==> src/rtl/if_id_stage.sv <==
// ---------------------------------------------------------------------------
// if_id_stage
//
// IF/ID pipeline stage between instruction memory and decode. Each fetched
// instruction and its PC are captured and handed to decode through a
// valid/ready handshake on both sides. Storage is one main entry plus one
// skid entry. A decode stall therefore never drops a fetched instruction,
// and if_ready depends only on registered state.
//
// Ports
//   clk             rising-edge clock
//   reset           synchronous, active-high reset
//   if_valid        fetch presents a valid instruction this cycle
//   if_instruction  fetched instruction word
//   if_pc           PC of the fetched instruction
//   if_ready        stage can accept an instruction this cycle
//   flush           discard every held instruction (branch/jump redirect)
//   id_ready        decode consumes the output pair this cycle
//   id_valid        output pair is valid
//   id_instruction  held instruction word
//   id_pc           held PC
//   id_opcode/id_rs/id_rt/id_rd/id_shamt/id_funct
//                   R-type fields sliced from id_instruction
//   id_is_rtype     id_valid and opcode == 0
// ---------------------------------------------------------------------------
module if_id_stage #(
    parameter int PC_WIDTH    = 5,
    parameter int INSTR_WIDTH = 32
) (
    input  logic                   clk,
    input  logic                   reset,
    input  logic                   if_valid,
    input  logic [INSTR_WIDTH-1:0] if_instruction,
    input  logic [PC_WIDTH-1:0]    if_pc,
    output logic                   if_ready,
    input  logic                   flush,
    input  logic                   id_ready,
    output logic                   id_valid,
    output logic [INSTR_WIDTH-1:0] id_instruction,
    output logic [PC_WIDTH-1:0]    id_pc,
    output logic [5:0]             id_opcode,
    output logic [4:0]             id_rs,
    output logic [4:0]             id_rt,
    output logic [4:0]             id_rd,
    output logic [4:0]             id_shamt,
    output logic [5:0]             id_funct,
    output logic                   id_is_rtype
);

    // Main entry drives the id_* outputs. Skid entry holds the overflow.
    logic                   m_valid_q, m_valid_d;
    logic [INSTR_WIDTH-1:0] m_instr_q, m_instr_d;
    logic [PC_WIDTH-1:0]    m_pc_q,    m_pc_d;
    logic                   s_valid_q, s_valid_d;
    logic [INSTR_WIDTH-1:0] s_instr_q, s_instr_d;
    logic [PC_WIDTH-1:0]    s_pc_q,    s_pc_d;

    logic accept_s;
    logic consume_s;

    // Handshake terms. if_ready comes from the skid flag only, so a decode
    // stall never reaches the fetch side combinationally.
    assign if_ready  = ~s_valid_q;
    assign accept_s  = if_valid & ~s_valid_q;
    assign consume_s = m_valid_q & id_ready;

    // Output view of the main entry. Field slices are valid regardless of id_valid.
    assign id_valid       = m_valid_q;
    assign id_instruction = m_instr_q;
    assign id_pc          = m_pc_q;
    assign id_opcode      = m_instr_q[31:26];
    assign id_rs          = m_instr_q[25:21];
    assign id_rt          = m_instr_q[20:16];
    assign id_rd          = m_instr_q[15:11];
    assign id_shamt       = m_instr_q[10:6];
    assign id_funct       = m_instr_q[5:0];
    assign id_is_rtype    = m_valid_q & (m_instr_q[31:26] == 6'b000000);

    // Next-state logic for the two-entry buffer. Flush beats accept.
    always_comb begin
        m_valid_d = m_valid_q;
        m_instr_d = m_instr_q;
        m_pc_d    = m_pc_q;
        s_valid_d = s_valid_q;
        s_instr_d = s_instr_q;
        s_pc_d    = s_pc_q;

        if (flush) begin
            // Only the valid flags are cleared. Stale data is harmless.
            m_valid_d = 1'b0;
            s_valid_d = 1'b0;
        end else begin
            case ({m_valid_q, s_valid_q})
                2'b00: begin
                    if (accept_s) begin
                        m_valid_d = 1'b1;
                        m_instr_d = if_instruction;
                        m_pc_d    = if_pc;
                    end else begin
                        m_valid_d = 1'b0;
                    end
                end
                2'b10: begin
                    if (consume_s && accept_s) begin
                        m_instr_d = if_instruction;
                        m_pc_d    = if_pc;
                    end else if (consume_s) begin
                        m_valid_d = 1'b0;
                    end else if (accept_s) begin
                        // Decode stalled: park the newer word behind main.
                        s_valid_d = 1'b1;
                        s_instr_d = if_instruction;
                        s_pc_d    = if_pc;
                    end else begin
                        m_valid_d = 1'b1;
                    end
                end
                2'b11: begin
                    // if_ready is low here, so only draining is possible.
                    if (consume_s) begin
                        m_instr_d = s_instr_q;
                        m_pc_d    = s_pc_q;
                        s_valid_d = 1'b0;
                    end else begin
                        s_valid_d = 1'b1;
                    end
                end
                default: begin
                    // Skid-only is unreachable. Drop to empty so a corrupted
                    // state cannot emit an out-of-order instruction.
                    m_valid_d = 1'b0;
                    s_valid_d = 1'b0;
                end
            endcase
        end
    end

    // State registers with synchronous reset that overrides flush and handshakes.
    always_ff @(posedge clk) begin
        if (reset) begin
            m_valid_q <= 1'b0;
            m_instr_q <= '0;
            m_pc_q    <= '0;
            s_valid_q <= 1'b0;
            s_instr_q <= '0;
            s_pc_q    <= '0;
        end else begin
            m_valid_q <= m_valid_d;
            m_instr_q <= m_instr_d;
            m_pc_q    <= m_pc_d;
            s_valid_q <= s_valid_d;
            s_instr_q <= s_instr_d;
            s_pc_q    <= s_pc_d;
        end
    end

endmodule

==> config.mk <==
export PLATFORM = asap7
export DESIGN_NAME = if_id_stage
export DESIGN_NICKNAME = d
export VERILOG_FILES = /design/src/rtl/if_id_stage.sv
export SDC_FILE = /design/constraint.sdc
export NUM_CORES = 1
export LEC_CHECK = 0
export BUFFER_PORTS_ARGS = -buffer_cell BUFx2_ASAP7_75t_R
export CAP_MARGIN = 20
export CORE_MARGIN = 1
export CORE_UTILIZATION = 50
export CORNER = BC
export CTS_CLUSTER_SIZE = 8
export DETAILED_ROUTE_END_ITERATION = 10
export GPL_TIMING_DRIVEN = 0
export PLACE_DENSITY = 0.89
export SYNTH_ARGS = -nofsm -noshare
export SYNTH_HDL_FRONTEND = slang
export SYNTH_SLANG_ARGS = --single-unit
==> constraint.sdc <==
# times in ps, capacitances in fF
create_clock -name clk -period 220 [get_ports clk]
set_input_delay 22 -clock clk [delete_from_list [all_inputs] [get_ports clk]]
set_output_delay 22 -clock clk [all_outputs]
set_load 10 [all_outputs]
==> PnR_summary.wiki, run 1 <==
{| class="wikitable"
! Metric !! Value
|-
| Data arrival time of the critical path || around 170 ps
|-
| Final clock period utilization by the worst path || roughly 87%
|-
| Final period demand of the worst path || 192 ps
|-
| Yosys warnings || 1
|-
| Area of the mapped netlist || around 56 µm²
|-
| Post-synthesis compound-gate area fraction || around a third
|-
| Wire length per cell || 1.68 µm
|-
| Relative slew slack || 85.0%
|-
| DRC violation count after routing || 0
|-
| Crit path depth || 3
|-
| Number of maximum-capacitance constraint violations || 0
|-
| Final slew viol count || 0
|-
| Share of synthesized cell area in full adder, half adder and majority cells || 0%
|-
| Power per cell area || 17200 nW/µm²
|-
| Number of standard-cell rows in the floorplan || 38
|-
| Endpoint class of the critical path || output pin
|-
| Number of global-route vias before repair || around 4000
|-
| Final-layout setup total negative slack || 0 ps
|-
| Dominant combinational cell family by area after synthesis || compound AO/OA/AOI/OAI gates
|-
| GR Overflow Total || 0
|-
| Run status || finished, final reports clean
|-
| Die width || 12.5 µm
|-
| Largest net degree at the start of global routing || 13
|-
| Diode insertion count for antenna repair || 0
|-
| Syn nets || 460
|-
| Hold Path Cell Cnt || 4
|-
| Portion of the post-synthesis area used by sequential elements || 39.9%
|-
| Net switching power figure || 0.414 mW
|-
| Post-Route WL || approximately 1100 µm
|-
| Number of buffers added on ports || around 110
|-
| TritonCTS clock tree || done
|-
| Library cells used by synthesis || 19
|-
| Max Clk Rate || 5220 MHz
|-
| Die ar. || between 150 and 200 µm²
|-
| M2 wire length || 398 µm
|-
| Crit path kind || flop to output pin
|-
| Final hold viol count || 0
|-
| Number of DRC markers after the initial detailed-route iteration || 89
|-
| Mean Syn Cell Area || 0.133 µm²
|-
| Slew @ Worst Pin || 48.0 ps
|-
| Length in cells of the worst reg-to-reg path || 6
|-
| Antenna-violating nets left || 0
|-
| M4 Wirelength || 107 µm
|-
| Worst min-delay path class || input pin to flop
|-
| Maximum fanout along the worst path || 3
|-
| Gpl congestion || 0.530
|-
| Maximum number of buffers from clock root to sink || 2
|-
| Req. time, crit path || 198 ps
|-
| Count of cells resized by post-cts repair || 0
|-
| Detail-routed via count per cell || 6.31
|-
| Sequential cell fraction of total power || 46.1%
|-
| Wire length of the first global-routing pass || 1820 µm
|-
| Clock slew at the register clock pins of the worst setup and hold paths || approximately 27 ps
|-
| Initial core utilization || 51.7%
|-
| Final hold slack || around 4.2 ps
|-
| Hold-fix buffer count after cts || 43
|-
| Via Count || 4204
|-
| Hpwl dp || 843 µm
|-
| Family with the most delay on the worst path || simple AND/OR/NAND/NOR gates
|-
| Cell type with the highest occurrence count on the critical path || AND4x1
|-
| Share of post-route cells with drive strength above 1 || 53.4%
|-
| GRT Resource Usage Total || between 8 and 9%
|-
| Post-synthesis simple-gate area fraction || 13.0%
|-
| Clock skew || about 4.3 ps
|-
| Number of clock sinks || 76
|-
| IO Pins || 114
|-
| Area share of xor/xnor cells in the synthesized design || 0%
|-
| Internal Dissipation || 0.801 mW
|-
| Net Sw Frac || around a third
|-
| Root cell of the clock tree || BUFx2
|-
| Layout net count || 627
|-
| Finish-stage setup viols || 0
|-
| Share of total power in combinational logic || 29.0%
|-
| Unrepaired setup endpoints after global routing || false
|-
| Depth of the CTS H-tree || 3
|-
| Synthesized instance count || 418
|-
| Wire length on M3 || 538 µm
|-
| Part of the power in the clock network || 24.9%
|-
| Latest clock arrival within the worst-skew pair || 48 ps
|-
| CTS Buf Count || 9
|-
| Layout area overhead || 27.0%
|-
| Vertical die dimension || 12.5 µm
|-
| Slowest stage cell, crit path || DFFHQNx1
|-
| Worst vdd ir || approximately 6 mV
|-
| Cell Chain, Critical Path || AND4x1 > AND4x1 > BUFx2
|-
| Setup repair bufs after CTS || 0
|-
| Max incr delay on CP || roughly 46 ps
|-
| Kind of launch point of the worst setup path || flop
|-
| Static power due to leakage || 41.2 nW
|-
| Total core area || 107 µm²
|-
| Synthesis-stage register bit count || between 70 and 80
|-
| First drt pass iteration count || 4
|-
| Count of buffering cells on the critical path with inverters included || 1
|}
sequential cells by signal, indices dropped and copies added (netlist names):
signal and count:
s_instr_q 32, id_instruction 32, s_valid_q 1, s_pc_q 5
id_valid 1, id_pc 5
metrics by stage:
stage / instance area [µm²] / util [%] / setup WS [ps] / instances / power (mW)
6_report: 70.5 / 65.6 / 28.5 / 666 / 1.22
5_1_grt: 70.5 / 65.6 / 19.1 / 666 / 1.25
4_1_cts: 70.5 / 65.6 / 25.4 / 666 / 1.22
3_5_place_dp: 66.0 / 61.4 / 36.2 / 607 / 0.918
3_3_place_gp: 66.0 / 61.4 / 37.8 / 607 / 0.914
2_1_floorplan: 55.5 / - / 18.6 / 418 / 0.841
final timing paths:
check,from,endpoint,slack [ps]
hold reg to reg,id_instruction[16]$_SDFFE_PP0P_,id_instruction[16]$_SDFFE_PP0P_,48
setup / recovery,id_instruction[27]$_SDFFE_PP0P_,id_is_rtype,28
setup reg to reg,s_valid_q$_SDFFE_PP0P_,s_instr_q[7]$_SDFFE_PP0P_,31
hold / removal,id_ready,s_valid_q$_SDFFE_PP0P_,4
final cells by class:
type / instances / area, µm²
fillers: 503 / 36.9
plain buffers: 67 / 5.95
repair buffers: 156 / 11.4
inverters: 41 / 1.81
flip-flops and latches: 76 / 22.2
multi-input cells: 234 / 25.6
clock inverters: 3 / 0.219
well taps: 76 / 2.22
clock buffers: 13 / 1.20
cells in the mapped netlist:
cell type  count  area share (%)
OAI22x1        1            0.26
BUFx3          6            0.95
NOR2x2         1            0.26
INVx1         40             3.2
AND4x1         2            0.37
AOI211x1      38              12
NOR2x1        38             6.0
OR4x1          2            0.37
INVx2          1            0.11
BUFx6f         2            0.53
BUFx4f         6             1.3
AOI21x1        1            0.21
AO21x1        39             6.1
BUFx2         50             6.6
BUFx12f        3             1.4
NAND2x1       38             6.0
OA21x2        37             6.8
DFFHQNx1      76              40
OA211x2       37             7.8
routing by layer:
metal | track usage [%] | part of all wire (%)
M3 | 18.2 | 48
M6 | 0 | 0
M7 | 0 | 0
M5 | 4.47 | 6.8
M4 | 2.97 | 9.6
M2 | 18.5 | 36
cells by family after synthesis:
kind of cell           after synthesis
DFF                                 76
buffers and inverters              108
and+or+nand+nor                     81
AOI/OAI and AO/OA                  153
power by group through the flow:
stage,combinational (mW),clock (mW),sequential [mW]
floorplan,0.262,0,0.579
global placement,0.334,0,0.580
detailed placement,0.337,0,0.581
CTS,0.354,0.306,0.560
global route,0.364,0.322,0.562
finish,0.353,0.303,0.560
cells in the final DEF (no fill, tap or decap), types with 2 or more instances in the layout:
cell type,count
OA211x2,37
AND4x1,2
OR4x1,2
AOI211x1,38
NAND2x1,38
DFFHQNx1,76
BUFx2,216
INVx3,3
OA21x2,37
AO21x1,39
INVx1,40
BUFx12f,3
NOR2x1,38
BUFx3,6
BUFx6f,2
BUFx4f,8
worst reg2reg max path, delay by kind of cell (launching register included):
kind | cells | stage delay [ps]
compound gates | 1 | 20
buf+inv | 2 | 41
flops | 1 | 59
simple gates | 3 | 61
(Power assumes the default switching activity.)
==> run 2, diff against run 1 <==
--- a/config.mk
+++ b/config.mk
@@ -13,7 +13,7 @@
 export CTS_CLUSTER_SIZE = 8
 export DETAILED_ROUTE_END_ITERATION = 10
 export GPL_TIMING_DRIVEN = 0
-export PLACE_DENSITY = 0.89
+export PLACE_DENSITY = 0.77
 export SYNTH_ARGS = -nofsm -noshare
 export SYNTH_HDL_FRONTEND = slang
 export SYNTH_SLANG_ARGS = --single-unit
==> PnR_summary.wiki, run 2 (synthesis gave the netlist of run 1 again) <==
{| class="wikitable"
! Metric !! Value
|-
| Worst vdd ir || 11.1 mV (+81%)
|-
| Post-placement cell area || 66.0 µm² (unchanged)
|-
| M4 Wirelength || 92 µm (-14%)
|-
| Number of global-route vias before repair || 4120 (-0.049%)
|-
| CTS Buf Count || 9 (unchanged)
|-
| Run status || finished, final reports clean
|-
| Vertical die dimension || 12.5 µm (unchanged)
|-
| Clock skew || 3.71 ps (-0.560 ps)
|-
| Maximum fanout along the worst path || 3 (unchanged)
|-
| M2 wire length || 400 µm (+0.50%)
|-
| Number of standard-cell rows in the floorplan || 38 (unchanged)
|-
| Number of filler cells placed in the layout || 552 (+9.7%)
|-
| First drt pass iteration count || 3 (-1)
|-
| Crit path kind || flop to output pin
|-
| Data arrival time of the critical path || 169 ps (about the same)
|-
| Layout area overhead || 28.6%
|-
| Final clock period utilization by the worst path || 87.0% (about the same)
|-
| Utilization of the core after routing || 66.4% (+0.81 points)
|-
| Depth of the CTS H-tree || 3 (unchanged)
|-
| Gpl congestion || 0.517 (-2.5%)
|-
| Number of DRC markers after the initial detailed-route iteration || 90 (+1.1%)
|-
| Antenna-violating nets left || 0 (unchanged)
|-
| Unrepaired setup endpoints after global routing || false
|-
| Initial core utilization || 51.7% (unchanged)
|-
| TritonCTS clock tree || done
|-
| Reg-to-reg slack, setup || 32 ps (about the same)
|-
| GRT Resource Usage Total || 8.99% (-0.012 points)
|-
| Total core area || 107 µm² (unchanged)
|-
| Number of placed instances with taps included || 607 (unchanged)
|-
| Diode insertion count for antenna repair || 0 (unchanged)
|-
| Number of clock sinks || 76 (unchanged)
|-
| Relative slew slack || 84.8% (-0.21 points)
|-
| Power per cell area || 19000 nW/µm² (+10%)
|-
| Finish-stage setup viols || 0 (unchanged)
|-
| DR top layer || M5
|-
| Final instance count without filler cells || 666 (unchanged)
|-
| Latest clock arrival within the worst-skew pair || 47 ps (about the same)
|-
| Post-Route WL || 1110 µm (-0.98%)
|-
| Largest net degree at the start of global routing || 14 (+1)
|-
| Wire length of the first global-routing pass || 1820 µm (+0.39%)
|-
| Detail-routed via count per cell || 6.23 (-1.4%)
|-
| Final slew viol count || 0 (unchanged)
|-
| Layout net count || 627 (unchanged)
|-
| Area used by multi-input combinational logic || 25.6 µm² (unchanged)
|-
| Static power due to leakage || 42.2 nW (+2.4%)
|-
| Die width || 12.5 µm (unchanged)
|-
| Most frequent standard cell in the layout excluding fill and tap cells || BUFx2
|-
| Wire length on M3 || 554 µm (+3.0%)
|-
| Kind of launch point of the worst setup path || flop
|-
| Share of post-route cells with drive strength above 1 || 53.4% (unchanged)
|-
| Req. time, crit path || 198 ps (about the same)
|-
| Seq. cell area || 22.2 µm² (unchanged)
|-
| Die ar. || 157 µm² (unchanged)
|-
| Highest-count cells in the layout ignoring fill and taps || BUFx2, DFFHQNx1, INVx1, AO21x1
|-
| Root cell of the clock tree || BUFx2
|-
| Worst min-delay path class || input pin to flop
|-
| Number of buffers added on ports || 113 (unchanged)
|-
| Via Count || 4146 (-1.4%)
|-
| Final period demand of the worst path || 191 ps (-0.0780 ps)
|-
| Max Clk Rate || 5220 MHz (about the same)
|-
| Wire length per cell || 1.67 µm (-0.98%)
|-
| Endpoint class of the critical path || output pin
|-
| Final standard cell area without fillers || 71.4 µm² (+1.2%)
|-
| Number of maximum-capacitance constraint violations || 0 (unchanged)
|-
| Maximum number of buffers from clock root to sink || 2 (unchanged)
|-
| Count of cells resized by post-cts repair || 0 (unchanged)
|-
| Final-layout setup total negative slack || 0 ps (unchanged)
|-
| Clock slew at the register clock pins of the worst setup and hold paths || 30 ps (+3 ps)
|-
| IO Pins || 114 (unchanged)
|-
| DRC violation count after routing || 0 (unchanged)
|-
| Setup repair bufs after CTS || 0 (unchanged)
|-
| GR Overflow Total || 0 (unchanged)
|-
| Final hold viol count || 0 (unchanged)
|-
| Post-layout power || 1.36 mW (+12%)
|-
| Slew @ Worst Pin || 48.6 ps (+0.667 ps)
|-
| Hpwl dp || 832 µm (-1.3%)
|}
==> run 2: critical path, stage by stage, from the launching register on <==
cell and delay [ps]:
DFFHQNx1 47, AND4x1 25, AND4x1 23, BUFx2 26
==> run 2: path summary, 6_finish.rpt <==
path / startpoint / endpoint / cells after the start
min: if_instruction[21] / s_instr_q[21]$_SDFFE_PP0P_ / 3
max reg2reg: s_valid_q$_SDFFE_PP0P_ / s_instr_q[5]$_SDFFE_PP0P_ / 6
max: id_instruction[27]$_SDFFE_PP0P_ / id_is_rtype / 3
min reg2reg: id_instruction[17]$_SDFFE_PP0P_ / id_instruction[17]$_SDFFE_PP0P_ / 2
==> run 2: metrics by stage <==
step                hold slack, ps  worst slack [ps]
global placement              34.7              36.7
detailed placement            35.3              35.4
floorplan                     17.8              18.6
CTS                           3.64              26.2
finish                        4.90              28.6
global route                  1.40              20.8
==> run 2: routing by layer <==
metal,up-vias,track usage (%)
M5,0,3.55
M7,-,0
M2,2126,18.7
M1,1720,-
M6,0,0
M4,84,2.86
M3,216,18.7
==> run 2: area by class of cell <==
cell class / count / area share [%]
multi-input cells: 234 / 35.9
flip-flops and latches: 76 / 31.0
well taps: 76 / 3.10
plain buffers: 67 / 8.33
clock inverters: 2 / 0.245
inverters: 41 / 2.53
repair buffers: 156 / 15.9
clock buffers: 14 / 2.96
==> run 2: repair_timing <==
item / in CTS / in global routing
hold buffers: 43 / 0
hold endpoints to repair: 39 / 0
setup endpoints to repair: 0 / 0
==> run 2: power by group <==
part | internal [mW] | leakage (nW) | switching, mW | total, mW
registers | 0.546 | 12.4 | 0.0138 | 0.560
clock network | 0.254 | 1.98 | 0.192 | 0.446
logic | 0.135 | 27.8 | 0.217 | 0.352
